## config.mk

```make
export PLATFORM = asap7
export DESIGN_NAME = store_buffer
export DESIGN_NICKNAME = d
export VERILOG_FILES = /design/src/rtl/mips_pkg.sv /design/src/rtl/sb_match.sv /design/src/rtl/store_buffer.sv
export SDC_FILE = /design/constraint.sdc
export NUM_CORES = 1
export LEC_CHECK = 0
export BUFFER_PORTS_ARGS = -buffer_cell BUFx2_ASAP7_75t_R
export CORE_MARGIN = 1.5
export CORE_UTILIZATION = 36
export CORNER = TC
export CTS_CLUSTER_SIZE = 24
export DETAILED_ROUTE_END_ITERATION = 6
export GPL_ROUTABILITY_DRIVEN = 0
export PLACE_DENSITY = 0.61
export SETUP_SLACK_MARGIN = 50.0
export SYNTH_ARGS = -nofsm -noshare
export SYNTH_HDL_FRONTEND = slang
export SYNTH_SLANG_ARGS = --single-unit
```

## constraint.sdc

```tcl
# times in ps, capacitances in fF
create_clock -name clk -period 500 [get_ports clk]
set_clock_uncertainty 15 [all_clocks]
set_input_delay 50 -clock clk [delete_from_list [all_inputs] [get_ports clk]]
set_output_delay 50 -clock clk [all_outputs]
set_load 2 [all_outputs]
```

## src/rtl/mips_pkg.sv

```systemverilog
// Shared word/address widths and the pending-store entry layout used by store_buffer.
package mips_pkg;

    localparam int unsigned WORD_W = 32;
    localparam int unsigned ADDR_W = 32;

    typedef struct packed {
        logic [ADDR_W-1:2] addr;
        logic [WORD_W-1:0] data;
    } sb_entry_t;

endpackage

```

## src/rtl/sb_match.sv

```systemverilog
// Associative lookup over the pending-store ring: per-entry hit vector restricted to
// live entries, and the index of the youngest hit found by walking back from tail.
module sb_match
    import mips_pkg::*;
#(
    parameter int unsigned DEPTH = 4,
    localparam int unsigned PTR_W = $clog2(DEPTH),
    localparam int unsigned CNT_W = $clog2(DEPTH + 1)
) (
    input  logic [DEPTH-1:0][ADDR_W-3:0] entry_addr,
    input  logic [PTR_W-1:0]             head,
    input  logic [PTR_W-1:0]             tail,
    input  logic [CNT_W-1:0]             count,
    input  logic [ADDR_W-3:0]            lookup_addr,
    output logic [DEPTH-1:0]             hit_vec,
    output logic [PTR_W-1:0]             youngest_idx
);

    always_comb begin
        logic [PTR_W-1:0] offset;
        offset  = '0;
        hit_vec = '0;
        for (int unsigned j = 0; j < DEPTH; j++) begin
            offset     = PTR_W'(j) - head;
            hit_vec[j] = (CNT_W'(offset) < count) && (entry_addr[j] == lookup_addr);
        end
    end

    // Live entries occupy tail-1 down to tail-count, so the first hit walking back is youngest.
    always_comb begin
        logic             found;
        logic [PTR_W-1:0] idx;
        found        = 1'b0;
        idx          = '0;
        youngest_idx = '0;
        for (int unsigned i = 1; i <= DEPTH; i++) begin
            idx = tail - PTR_W'(i);
            if (!found && hit_vec[idx]) begin
                found        = 1'b1;
                youngest_idx = idx;
            end
        end
    end

endmodule

```

## src/rtl/store_buffer.sv

```systemverilog
// Write-back store buffer between the MEM stage and a single-port data memory.
// Define STORE_BUFFER_FWD_EN to forward pending store data to matching loads instead of stalling.
module store_buffer
    import mips_pkg::*;
#(
    parameter int unsigned DEPTH = 4,
    parameter int unsigned AW    = ADDR_W
) (
    input  logic          clk,
    input  logic          rst,
    input  logic [AW-1:0] cpu_addr,
    input  logic [31:0]   cpu_wdata,
    input  logic          cpu_we,
    input  logic          cpu_re,
    output logic [31:0]   cpu_rdata,
    output logic          cpu_stall,
    output logic [AW-1:0] dm_addr,
    output logic [31:0]   dm_wdata,
    output logic          dm_we,
    output logic          dm_re,
    input  logic [31:0]   dm_rdata,
    output logic          buf_empty
);

    localparam int unsigned PTR_W = $clog2(DEPTH);
    localparam int unsigned CNT_W = $clog2(DEPTH + 1);
    localparam logic [CNT_W-1:0] FULL_CNT = CNT_W'(DEPTH);

`ifdef STORE_BUFFER_FWD_EN
    localparam bit FWD_EN = 1'b1;
`else
    localparam bit FWD_EN = 1'b0;
`endif

    sb_entry_t [DEPTH-1:0]         buf_q, buf_d;
    logic [PTR_W-1:0]              head_q, head_d;
    logic [PTR_W-1:0]              tail_q, tail_d;
    logic [CNT_W-1:0]              count_q, count_d;

    logic [DEPTH-1:0][ADDR_W-3:0]  entry_addr;
    logic [ADDR_W-3:0]             req_word;
    logic [DEPTH-1:0]              hit_vec;
    logic [PTR_W-1:0]              youngest_idx;
    logic                          any_hit;
    logic                          full;
    logic                          load_blocked;
    logic                          load_owns;
    logic                          drain;
    logic                          enq;
    logic                          unused_addr_bits;

    assign unused_addr_bits = ^cpu_addr[1:0];
    assign req_word         = cpu_addr[AW-1:2];

    always_comb begin
        for (int unsigned j = 0; j < DEPTH; j++) begin
            entry_addr[j] = buf_q[j].addr;
        end
    end

    sb_match #(
        .DEPTH (DEPTH)
    ) u_match (
        .entry_addr   (entry_addr),
        .head         (head_q),
        .tail         (tail_q),
        .count        (count_q),
        .lookup_addr  (req_word),
        .hit_vec      (hit_vec),
        .youngest_idx (youngest_idx)
    );

    // A load to a pending word either forwards or yields the port to the drain.
    always_comb begin
        any_hit      = |hit_vec;
        full         = (count_q == FULL_CNT);
        load_blocked = cpu_re && any_hit && !FWD_EN;
        load_owns    = cpu_re && !load_blocked;
        drain        = !rst && !load_owns && (count_q != '0);
        enq          = !rst && cpu_we && !cpu_re && !full;
    end

    always_comb begin
        buf_d   = buf_q;
        head_d  = head_q;
        tail_d  = tail_q;
        count_d = count_q;
        if (enq) begin
            buf_d[tail_q].addr = req_word;
            buf_d[tail_q].data = cpu_wdata;
            tail_d             = tail_q + PTR_W'(1);
        end
        if (drain) begin
            head_d = head_q + PTR_W'(1);
        end
        case ({enq, drain})
            2'b10:   count_d = count_q + CNT_W'(1);
            2'b01:   count_d = count_q - CNT_W'(1);
            default: count_d = count_q;
        endcase
    end

    always_ff @(posedge clk) begin
        if (rst) begin
            head_q  <= '0;
            tail_q  <= '0;
            count_q <= '0;
        end else begin
            head_q  <= head_d;
            tail_q  <= tail_d;
            count_q <= count_d;
        end
    end

    always_ff @(posedge clk) begin
        buf_q <= buf_d;
    end

    always_comb begin
        cpu_stall = 1'b0;
        cpu_rdata = '0;
        dm_addr   = '0;
        dm_wdata  = '0;
        dm_we     = 1'b0;
        dm_re     = 1'b0;
        if (!rst) begin
            cpu_stall = (cpu_re && cpu_we) || load_blocked || (cpu_we && !cpu_re && full);
            if (load_owns) begin
                dm_re     = 1'b1;
                dm_addr   = {cpu_addr[AW-1:2], 2'b00};
                cpu_rdata = (FWD_EN && any_hit) ? buf_q[youngest_idx].data : dm_rdata;
            end else if (drain) begin
                dm_we    = 1'b1;
                dm_addr  = {buf_q[head_q].addr, 2'b00};
                dm_wdata = buf_q[head_q].data;
            end
        end
        buf_empty = rst || (count_q == '0);
    end

endmodule

```

==> run summary, run 1 <==
The share of the yosys chip area belonging to registers is 36.1%. The worst register-to-register path ends at buf_q[38]. Entering global routing, the biggest net connects 126 pins. The largest stage delay on the critical path came out at 66 ps.

The post-synthesis average cell area is 0.126 sq um. The area added between synthesis and finish came out at 15.6%. The vias per cell came out at 7.32. The worst relative slew slack is 39.2%. The setup slack of the most critical reg-to-reg path is 88 ps. The floorplan step defined a core boundary enclosing 567 sq um. The clock tree from TritonCTS is done. The worst min-delay path class is in2reg.

The routed wire length per instance came out at 2.48 um. The via count of the first global-routing pass is 13634. The worst register-to-register path begins at count_q[0]. The proportion of register bits with asynchronous set or reset after synthesis came out at 0%. The max-capacitance violation count came out at 0. Among all stages on the critical path, the largest delay is contributed by DFFHQNx1_ASAP7_75t_R. Dividing total power by cell area gives a power density of 8540 nW/um^2.

The worst setup path is captured at a primary output. The number of buffers inserted by port buffering is 195. The worst setup path is launched from a flop. Counting distinct cell types in the post-synthesis netlist gives 39.

The flow ran to the end, but the final reports show violations. Sorting the synthesized cells by area gives the leading types as DFFHQNx1_ASAP7_75t_R (36%), AO21x1_ASAP7_75t_R (12%), NOR2x1_ASAP7_75t_R (11%). Traced cell by cell, the critical path runs through XNOR2x2, OR4x1, AO211x2, OR5x1, AND5x1, BUFx3, AO32x2, BUFx6f.

Including well taps, the total number of placed cells is 1873. The iteration count of the initial detailed-routing pass is 4. Once routing completed, OpenROAD measured the worst setup slack at -13.3 ps.

At the pin with the least slew margin, the transition time is 194 ps. The data arrival time of the critical path is 448 ps. The post-route netlist has 38.3% of its cells at a drive strength greater than 1. The worst hold path depth came out at 4. For this run, the leading register cell type out of synthesis is DFFHQNx1_ASAP7_75t_R.

The number of DRC markers after the initial detailed-route iteration is 316. The number of hold violations in the final report is 0. The die boundary height came out at 26.9 um. The final max-slew violation count is 0. The static leakage power came out at 224 nW. The total power came out at 2.03 mW.

The number of I/O pins is 200. For this block, the via count after detailed routing is 14997. Setup repair after global routing could not meet its margin everywhere. The global router's overall resource usage came out at 8.13%. The number of setup violations in the final report is 83. The synthesized design devotes to its leading area cell type 36.1% of total area. The H-tree depth came out at 1. The routed design could run at a clock period as short as 513 ps. For this run, the number of standard cells in the final layout without fillers is 2050.

The antenna violation net count after detailed routing is 0. The final reports fail on setup timing. The peak ir drop on the vdd network came out at 2.50 mV. By startpoint and endpoint, the worst setup path is classified as reg2out.

The effective utilization at floorplan came out at 36.3%. The source of the worst hold timing path is rst. The source-to-sink clock delay at the later pin of the worst-skew pair came out at 87 ps. The net count of the finished layout is 1965.

After detailed routing, the number of remaining DRC violations is 0. The leading cell type in the layout, fill and taps excluded is AO21x1_ASAP7_75t_R. The sum of net half-perimeters after detailed placement is 3270 um. Summed over all layers, the routed wires come to 5070 um. The flop and latch count out of synthesis came out at 255. The floorplan die area came out at 724 sq um.

The worst reg-to-reg path cell count came out at 10. The CTS sink count came out at 255. Counting along the longest clock path gives a buffer depth of 3. The sum of overflow across all layers after global routing came out at 0. The number of core rows is 88. The library cells used most frequently in the layout, excluding fill and tap cells, are AO21x1_ASAP7_75t_R (285), NOR2x1_ASAP7_75t_R (256), DFFHQNx1_ASAP7_75t_R (251), BUFx2_ASAP7_75t_R (197), BUFx3_ASAP7_75t_R (113). The timing-limited maximum frequency is 1950 MHz. The highest net fanout along the worst path came out at 18.

The ratio of final minimum period to clock period came out at 103%. The number of instances in the synthesized netlist is 1627. The buffer cell driving the clock tree root is BUFx8_ASAP7_75t_R. The clock transition at the registers of the reported paths is 20 ps.

The data required time of the critical path came out at 435 ps. The number of buffers created by CTS is 16. The first global-routing pass estimated 7640 um of wire. The biggest area consumer among synthesized cells is DFFHQNx1_ASAP7_75t_R. The die width came out at 26.9 um.

The number of warnings reported in the yosys synthesis log is 1. The count of inserted antenna diode cells is 0. The synthesized area came out at 206 sq um. For hold timing, the worst endpoint is tail_q[1].
[worst max path at each step]
stage | from | to | slack, ps | cells after the start
finish | buf_q[107] | dm_addr[24] | -13 | 8
global route | buf_q[185] | dm_wdata[18] | -23 | 9
CTS | buf_q[100] | dm_addr[25] | -14 | 8
detailed placement | cpu_addr[31] | dm_wdata[31] | 29 | 10
global placement | cpu_addr[31] | dm_wdata[21] | 28 | 10
floorplan | cpu_addr[30] | dm_addr[24] | 105 | 9
[cell type report]
| type | count | area (sq um) |
|---|---|---|
| Tap cell | 176 | 5.13 |
| Inverter | 110 | 4.86 |
| Clock inverter | 2 | 0.146 |
| Sequential cell | 255 | 74.4 |
| Timing Repair Buffer | 370 | 34.2 |
| Tie cell | 2 | 0.0875 |
| Clock buffer | 25 | 6.04 |
| Multi-Input combinational cell | 1110 | 113 |
| Fill cell | 2767 | 329 |
[cells in the mapped netlist (all sizes together) (4+ instances only)]
master / number
DFFHQN: 255
OR2: 36
OA21: 37
OR4: 16
AND2: 8
OR3: 6
XNOR2: 64
OR5: 5
INV: 110
AO221: 4
AND3: 44
OAI21: 30
XOR2: 50
NAND2: 107
NOR2: 256
BUF: 152
AO21: 285
AO32: 30
OA211: 98
AND4: 16
[registers in the layout, indices dropped and copies added, names as in the netlist]
register and count:
buf_q 248, count_q 3, head_q 2, tail_q 2
[power breakdown]
group	switching, mW	total, mW	internal (mW)
Clock	0.215	0.465	0.249
Sequential	0.112	0.931	0.819
Combinational	0.255	0.635	0.380
[kinds of logic (layout without fill, tap and decap cells)]
logic type                 Yosys count  in the layout  share of synthesized area [%]
AOI/OAI and AO/OA                  491            491                           23.9
other                                1              2                         0.0213
and+or+nand+nor                    502            503                           21.9
adders and majority gates            2              2                          0.128
xor gates and xnor gates           114            114                           8.90
buffers and inverters              262            507                           8.98
DFF                                255            255                           36.1
[per-layer routing]
layer  vias to the layer above  GRT usage (%)  routed length [um]
M1                        5906              -                   -
M2                        8197           20.0                2180
M3                         778           15.7                2300
M4                         116           2.18                 446
M5                           0           1.76                 151
M6                           0              0                   0
M7                           -              0                   0
[repair_timing]
item	in CTS	in global routing
pin swaps	8	35
setup endpoints to repair	97	97
setup buffers	44	6
resized for setup	142	14
hold buffers	95	0
hold endpoints to repair	251	0
cloned	3	1
[critical path: cells and delay by family, from the launching register on]
family	cells	cell delay, ps
xor+xnor	1	41
compound gates	2	76
simple gates	3	116
flops	1	66
buf+inv	2	53
[metrics by stage]
stage	utilization, %	TNS [ps]	area (sq um)	setup slack (ps)	hold slack, ps
finish	42.0	-484	238	-13.3	3.40
floorplan	-	0	206	105	42.1
global placement	37.8	0	215	28.4	56.8
CTS	41.6	-520	236	-13.8	1.34
global route	42.0	-1444	238	-22.8	1.43
detailed placement	37.8	0	215	29.4	56.6
Note: power is estimated with default switching activity, not from simulation.
==> run 2, diff against run 1 <==
- ABC_AREA: unset -> 1
- GPL_TIMING_DRIVEN: unset -> 0
==> run 2 against run 1 <==
  * The run now ends clean
  * Flip-flop and latch count did not move
  * Critical path type unchanged
  * Combinational power rose by 5.2%
  * Core utilization increased by 2.9 points
  * Sequential share of layout area is 3.3 points lower
  * Register-to-register slack gained 11 ps
  * Clock power is 3% higher
  * Synthesized area up 4.5%
  * First-iteration DRC count fell by 13%
  * Via count rose by 12%
  * Total power down 1.4%
  * Critical path depth rose by 5
  * Count of clock-buffer cells in the layout shrank 1
==> run summary, run 2 <==
The run finished with clean final reports. The total buffers and inverters traversed by the critical path came out at 3 (+1). Leaving out fill and tap cells, the most frequent cell in the layout is NOR2x1_ASAP7_75t_R. The number of buffers inserted by port buffering is 164 (-16%). The startpoint class of the critical path is a flop.

Setup repair after global routing could not meet its margin everywhere. The synthesized area is 215 sq um (+4.5%). The biggest area consumer among synthesized cells is DFFHQNx1_ASAP7_75t_R. The final non-filler cell area is 266 sq um (+12%). The peak ir drop on the vdd network was 3.00 mV (+20%).

The final net count came out at 2234 (+14%). In the final layout, the registers with the most flip-flops are buf_q (248), count_q (3). The routed wire length per instance is 2.59 um (+4.8%). The final core utilization is 44.8% (+2.9 points). The source-to-sink clock delay at the later pin of the worst-skew pair came out at 90 ps (+4 ps). The most used flip-flop cell after synthesis is DFFHQNx1_ASAP7_75t_R. The CTS sink count is 255 (unchanged). The proportion of register bits with asynchronous set or reset after synthesis is 0% (unchanged). The floorplan die area is 753 sq um (+4.0%). The sum of overflow across all layers after global routing came to 0 (unchanged). The total wire length after detailed routing came out at 6030 um (+19%). The vias per cell is 7.24 (-1.0%).

The path length in cells of the critical path came to 13 (+5). The post-layout minimum cycle time came out at 499 ps (-14.3 ps). The measured slew at the worst slew-check pin came to 74.9 ps (-120 ps). The startpoint of the most critical register-to-register path is buf_q[104]. The number of I/O pins came out at 200 (unchanged). The effective utilization at floorplan is 36.2% (about the same).

The area added between synthesis and finish is 23.6%. The post-synthesis average cell area is 0.129 sq um (+1.8%). The data arrival time of the critical path is 434 ps (-14 ps). The power density normalized to cell area came out at 7530 nW/um^2 (-12%).

The non-filler instance count after layout is 2324 (+13%). The data required time of the critical path came out at 435 ps (about the same). Among cell families on the critical path, the largest total delay comes from simple AND/OR/NAND/NOR gates. The timing-limited maximum frequency is 2000 MHz (+2.9%).

The number of warnings reported in the yosys synthesis log is 1 (unchanged). In the layout the commonest cells are NOR2x1_ASAP7_75t_R (327), BUFx2_ASAP7_75t_R (277), AO21x1_ASAP7_75t_R (274), DFFHQNx1_ASAP7_75t_R (255), BUFx3_ASAP7_75t_R (254). The detailed-route DRC error count is 0 (unchanged). The worst hold slack after final layout came out at 0.800 ps (-2.60 ps). The share of the yosys chip area belonging to registers is 34.6% (-1.6 points).

The multi-input logic area is 126 sq um (+12%). The number of hold violations in the final report is 0 (unchanged). The post-place instance area came to 232 sq um (+8.3%). The worst relative slew slack came out at 76.6% (+37 points). The die boundary height is 27.4 um (+2.0%).

The antenna violation net count after detailed routing is 0 (unchanged). The sum of net half-perimeters after detailed placement came to 4170 um (+27%). The flip-flop count of the largest register, all copies and words added is 248 (unchanged). Traced cell by cell, the critical path runs through XOR2x2, NAND2x1, NOR2x1, NAND2x1, NOR2x1, NAND3x1, NAND2x1, NOR2x1, AOI21x1, BUFx6f, BUFx6f, AO32x1, BUFx3.

The worst setup path is of the reg2out kind. The highest net fanout along the worst path is 5 (-13). The sort of element at the end of the critical path is a primary output. The maximum number of pins on one net before global-route repair is 24 (-81%). The number of vias after detailed routing came out at 16831 (+12%). The share of cells above drive strength 1 is 41.5% (+3.2 points).

The global router's overall resource usage is 9.22% (+1.1 points). The final max-slew violation count was 0 (unchanged). The number of buffers created by CTS was 16 (unchanged). The placeable core area is 593 sq um (+4.6%). The endpoint identified for the worst register-to-register timing path is count_q[0]. Yosys instantiated no cell more often than NOR2x1_ASAP7_75t_R.

The area share of the largest cell type after synthesis came to 34.6% (-1.6 points). Ranked by total cell area, the synthesized netlist is headed by DFFHQNx1_ASAP7_75t_R (35%), NOR2x1_ASAP7_75t_R (13%), AO21x1_ASAP7_75t_R (11%). The worst hold path belongs to the class in2reg. The largest stage delay on the critical path is 58 ps (-8 ps). The clock tree from TritonCTS is done. The global-route wire length before repair is 8860 um (+16%).

The setup slack of the most critical reg-to-reg path is 99 ps (+11 ps). By count the netlist is led by NOR2x1_ASAP7_75t_R (328), AO21x1_ASAP7_75t_R (274), DFFHQNx1_ASAP7_75t_R (255). The final total negative setup slack came to 0 ps (+484 ps). Among all stages on the critical path, the largest delay is contributed by DFFHQNx1_ASAP7_75t_R. The number of setup violations in the final report came to 0 (-100%). The flop and latch count out of synthesis came to 255 (unchanged).

The H-tree depth is 1 (unchanged). buf_q holds more flip-flops than any other register. The clock transition at the registers of the reported paths came out at 18 ps (-3 ps).

The die width came out at 27.4 um (+2.0%). The via count of the first global-routing pass is 15618 (+15%). The number of instances in the placed design is 2015 (+7.6%). The number of instances in the synthesized netlist is 1670 (+2.6%). The termination of the worst setup path is dm_addr[20]. The sequential cell area is 74.4 sq um (about the same).

The count of inserted antenna diode cells was 0 (unchanged). The most critical setup path has its startpoint at buf_q[104]. The worst reg-to-reg path cell count came to 16 (+6).

The ratio of final minimum period to clock period is 99.8% (-2.9 points). The max-capacitance violation count is 0 (unchanged). The number of core rows is 90 (+2.3%). The static leakage power came to 252 nW (+12%). The filler cell count in the final layout came out at 3022 (+9.2%). The count of unique library cells instantiated by Yosys is 28 (-28%). The iteration count of the initial detailed-routing pass came out at 4 (unchanged). The number of DRC markers after the initial detailed-route iteration is 276 (-13%).

The number of buffers on the longest clock path is 3 (unchanged). In this run the clock root is driven by a BUFx8_ASAP7_75t_R.
==> run 2: changes by cell type after synthesis, moves of 37 or more <==
| cell | previous run | this run |
|---|---|---|
| AO21x2_ASAP7_75t_R | 0 | 104 |
| AOI21x1_ASAP7_75t_R | 0 | 68 |
| AO32x1_ASAP7_75t_R | 15 | 60 |
| BUFx2_ASAP7_75t_R | 115 | 73 |
| NAND2x1_ASAP7_75t_R | 107 | 189 |
| NOR2x1_ASAP7_75t_R | 256 | 328 |
| BUFx3_ASAP7_75t_R | 4 | 41 |
| OA211x2_ASAP7_75t_R | 98 | 0 |
| INVx1_ASAP7_75t_R | 110 | 21 |
| XOR2x2_ASAP7_75t_R | 49 | 98 |
==> run 2: how the worst min path moves through the flow <==
| stage | cells past startpoint | slack [ps] | from | end |
|---|---|---|---|---|
| global placement | 2 | 55 | buf_q[187] | buf_q[187] |
| detailed placement | 2 | 55 | buf_q[217] | buf_q[217] |
| CTS | 3 | 0.007 | cpu_addr[30] | buf_q[184] |
| global route | 3 | -0.1 | cpu_addr[20] | buf_q[112] |
| finish | 3 | 0.8 | cpu_addr[20] | buf_q[112] |
| floorplan | 1 | 43 | cpu_wdata[0] | buf_q[186] |
==> run 2: through the flow <==
step                setup WS (ps)  power [mW]
floorplan                     124        1.36
global placement             43.0        1.43
detailed placement           45.1        1.43
CTS                          2.01        1.99
global route                -13.3        2.06
finish                      0.985        2.00
==> run 2: routing by layer <==
layer | global-route usage [%] | vias to the layer above | routed length, um | part of all wire, %
M7 | 0 | - | 0 | 0
M6 | 0 | 0 | 0 | 0
M5 | 1.97 | 0 | 225 | 3.7
M4 | 1.91 | 186 | 513 | 8.5
M3 | 19.4 | 993 | 2940 | 49
M2 | 21.4 | 9180 | 2350 | 39
M1 | - | 6472 | - | -
==> run 2: logic make-up (layout without fill, tap and decap cells) <==
logic type | Yosys count | in the layout | share of synthesized area, %
simple gates | 595 | 595 | 25.0
compound gates | 518 | 518 | 23.7
flops | 255 | 255 | 34.6
buf+inv | 173 | 646 | 7.13
xor+xnor | 128 | 128 | 9.55
other cells | 1 | 2 | 0.0203
==> run 2: worst min-delay path, delay by kind of cell <==
kind / cells / cell delay [ps]
AOI/OAI and AO/OA: 1 / 28
buffers and inverters: 2 / 39
==> run 2: final cells by class <==
| cell class | count | area share (%) |
|---|---|---|
| tie cells | 2 | 0.0329 |
| well taps | 180 | 1.97 |
| flip-flops and latches | 255 | 28.0 |
| inverters | 22 | 0.395 |
| plain buffers | 151 | 5.82 |
| clock inverters | 4 | 0.241 |
| multi-input cells | 1241 | 47.4 |
| repair buffers | 445 | 13.9 |
| clock buffers | 24 | 2.23 |
==> run 2: what timing repair did <==
item | in CTS | in global routing
gates cloned | 6 | 2
hold endpoints to repair | 251 | 3
resized for setup | 115 | 55
hold buffers | 136 | 3
setup buffers | 115 | 19
endpoints found under the setup margin | 97 | 97
pin swaps | 33 | 22
==> run 2: where the power goes <==
group          internal [mW]  switching (mW)  leakage (nW)
Sequential             0.776          0.0791          57.1
Clock                  0.251           0.228          9.67
Combinational          0.390           0.278           185
Total                   1.42           0.584           252
==> run 3, diff against run 2 <==
- PLACE_DENSITY: 0.61 -> 0.6
- SYNTH_HIERARCHICAL: unset -> 1
- SYNTH_MINIMUM_KEEP_SIZE: unset -> 0
==> run 3 against run 2 <==
  * The run now ends with setup timing unresolved
  * First-iteration DRC count down 28%
  * Count of clock-buffer cells in the layout unchanged
  * Register-to-register slack worse by 68 ps
  * Non-clock buffer count fell by 126
  * Cell count fell by 2.5%
  * Sequential share of layout area grew 0.97 points
  * Critical endpoint is now dm_addr[29]
  * Largest cell class unchanged
==> run summary, run 3 <==
The area added between synthesis and finish is 19.7%. The slowest stage of the critical path is the DFFHQNx1_ASAP7_75t_R cell. The share of cells above drive strength 1 is 28.2% (-13 points). The sum of overflow across all layers after global routing is 0 (unchanged). The top cell types in the final layout, fill and taps aside, are BUFx2_ASAP7_75t_R (304), NAND2x1_ASAP7_75t_R (292), AO21x1_ASAP7_75t_R (280), OAI21x1_ASAP7_75t_R (258), DFFHQNx1_ASAP7_75t_R (254). The static leakage power was 257 nW (+1.9%).

The largest stage delay on the critical path is 59 ps (about the same). The top register by number of flip-flops is buf_q. The fraction of power consumed by combinational cells is 24.1% (-9.3 points). The worst relative slew slack came out at 77.4% (+0.80 points). The effective utilization at floorplan is 36.7% (+0.43 points).

The post-place instance area was 235 sq um (+1.1%). The number of hold violations in the final report is 0 (unchanged). The timing-limited maximum frequency came out at 1730 MHz (-14%). The number of DRC markers after the initial detailed-route iteration came to 200 (-28%).

The data arrival time of the critical path came out at 513 ps (+79 ps). The measured slew at the worst slew-check pin came out at 72.4 ps (-2.56 ps). The source-to-sink clock delay at the later pin of the worst-skew pair is 87 ps (-3 ps). The filler cell count in the final layout is 3030 (+0.26%).

The max-capacitance violation count was 0 (unchanged). In the final layout, the registers with the most flip-flops are buf_q (248), count_q (3). The post-layout minimum cycle time came out at 578 ps (+79.4 ps). The worst hold slack after final layout came out at 3.14 ps (+2.34 ps). The power density normalized to cell area was 6980 nW/um^2 (-7.3%). The synthesized area came to 215 sq um (-0.15%). The worst setup path is of the reg2out kind. The number of warnings reported in the yosys synthesis log was 33 (+32). The switching portion of total power came out at 29.6% (+0.36 points). The die width is 27.4 um (about the same).

The number of I/O pins came out at 200 (unchanged). The placeable core area was 585 sq um (-1.3%). The total wire length after detailed routing is 6360 um (+5.4%). The leading cell type in the layout, fill and taps excluded is BUFx2_ASAP7_75t_R. The detailed-route DRC error count is 0 (unchanged). The run finished, with violations left. The vias per cell is 7.41 (+2.3%). Setup repair after global routing could not meet its margin everywhere. The highest net fanout along the worst path is 8 (+3). The final max-slew violation count came out at 0 (unchanged).

The number of buffers created by CTS is 16 (unchanged). The number of vias after detailed routing came out at 16788 (-0.26%). The ratio of final minimum period to clock period is 116% (+16 points). The number of setup violations in the final report is 97 (+97). The switching component of the power came out at 530 uW (-9.3%).

The total power came out at 1.79 mW (-10%). The number of core rows was 89 (-1.1%). The data required time of the critical path is 435 ps (about the same). In this design, the critical path's most frequently occurring cell is NOR2x1_ASAP7_75t_R. The root buffer cell chosen for the clock tree is BUFx8_ASAP7_75t_R.

The internal power consumption came to 1.26 mW (-11%). The sort of element at the end of the critical path is a primary output. The post-synthesis average cell area came out at 0.125 sq um (-2.9%). The tightest min-delay check is of the in2reg type. The worst path setup slack after routing came out at -78.5 ps (-79.4 ps). The global-route wire length before repair came out at 9280 um (+4.7%). The number of instances in the synthesized netlist came out at 1718 (+2.9%). The global router's overall resource usage was 9.85% (+0.63 points). The final net count is 2177 (-2.6%). The clock share of power was 27.9% (+4.0 points). The die boundary height was 27.4 um (about the same). TritonCTS built the clock tree. The number of buffers on the longest clock path is 3 (unchanged).

The number of buffers inserted by port buffering came to 194 (+18%). The count of inserted antenna diode cells is 0 (unchanged). The flip-flop count of the largest register, all copies and words added is 248 (unchanged).

The routed wire length per instance was 2.81 um (+8.1%). Traced cell by cell, the critical path runs through INVx2, INVx1, AO22x1, OR4x1, OR4x1, NOR2x1, AND5x1, NOR2x1, NAND2x1, NOR2x1, BUFx6f, BUFx12f, AND3x1, AO21x1, BUFx3. The floorplan die area came to 752 sq um (-0.13%).

The final reports fail on setup timing. The sequential share of power is 48.0% (+5.3 points). The CTS sink count came to 255 (unchanged). The antenna violation net count after detailed routing is 0 (unchanged). The final non-filler cell area was 257 sq um (-3.3%).

The H-tree depth was 1 (unchanged). The iteration count of the initial detailed-routing pass is 4 (unchanged). The sum of net half-perimeters after detailed placement came to 4680 um (+12%). The clock transition at the registers of the reported paths came out at 17 ps (about the same). The peak ir drop on the vdd network is 2.86 mV (-4.6%). The via count of the first global-routing pass is 15409 (-1.3%). The maximum number of pins on one net before global-route repair was 24 (unchanged). The startpoint class of the critical path is a flop.
run 3: per-layer routing:
layer  track usage (%)  wire length, um  share of wire (%)
M7                   0                0                  0
M6                   0                0                  0
M5                2.20              240                3.8
M4                2.26              564                8.9
M3                20.2             3070                 48
M2                23.0             2480                 39
run 3: power groups by stage:
stage | logic (mW) | clock network (mW) | registers, mW
3_5_place_dp | 0.396 | 0 | 0.884
3_3_place_gp | 0.393 | 0 | 0.881
6_report | 0.433 | 0.500 | 0.861
5_1_grt | 0.453 | 0.520 | 0.867
4_1_cts | 0.432 | 0.503 | 0.862
2_1_floorplan | 0.310 | 0 | 0.872
run 3: final timing paths:
kind,from,cells past startpoint,to,slack [ps]
worst max register to register,buf_q[167],17,count_q[0],30
worst min register to register,buf_q[126],1,buf_q[126],35
worst max-delay path,buf_q[167],15,dm_addr[29],-78
worst min-delay path,cpu_addr[31],4,buf_q[185],3
run 3: cell type report:
class | count | area, sq um | area share (%)
Timing Repair Buffer | 340 | 27.6 | 10.7
Tie cell | 2 | 0.0875 | 0.0340
Tap cell | 178 | 5.19 | 2.02
Inverter | 193 | 8.79 | 3.42
Buffer | 130 | 16.0 | 6.24
Clock buffer | 24 | 6.25 | 2.43
Sequential cell | 255 | 74.4 | 28.9
Clock inverter | 4 | 0.671 | 0.261
Multi-Input combinational cell | 1139 | 118 | 45.9
run 3: worst max-delay path, delay by kind of cell, from the launching register on:
kind	cells	cell delay, ps
simple gates	8	208
buf+inv	5	101
flops	1	59
compound gates	2	48
run 3: stage by stage:
stage | setup slack, ps | util (%) | std cells | setup TNS [ps]
after floorplan | 50.2 | - | 1719 | 0
after global placement | -48.7 | 40.1 | 2091 | -2834
after detailed placement | -47.8 | 40.1 | 2091 | -2872
after CTS | -74.4 | 43.8 | 2262 | -6080
after global routing | -100 | 43.9 | 2265 | -8241
final | -78.5 | 43.9 | 2265 | -6309
run 3: what timing repair did:
| item | in CTS | in global routing |
|---|---|---|
| pin swaps | 14 | 5 |
| setup buffers | 35 | 1 |
| hold buffers | 103 | 2 |
| endpoints found under the setup margin | 101 | 100 |
| gates resized for setup | 109 | 11 |
| cloned | 5 | 0 |
| hold endpoints to repair | 251 | 2 |
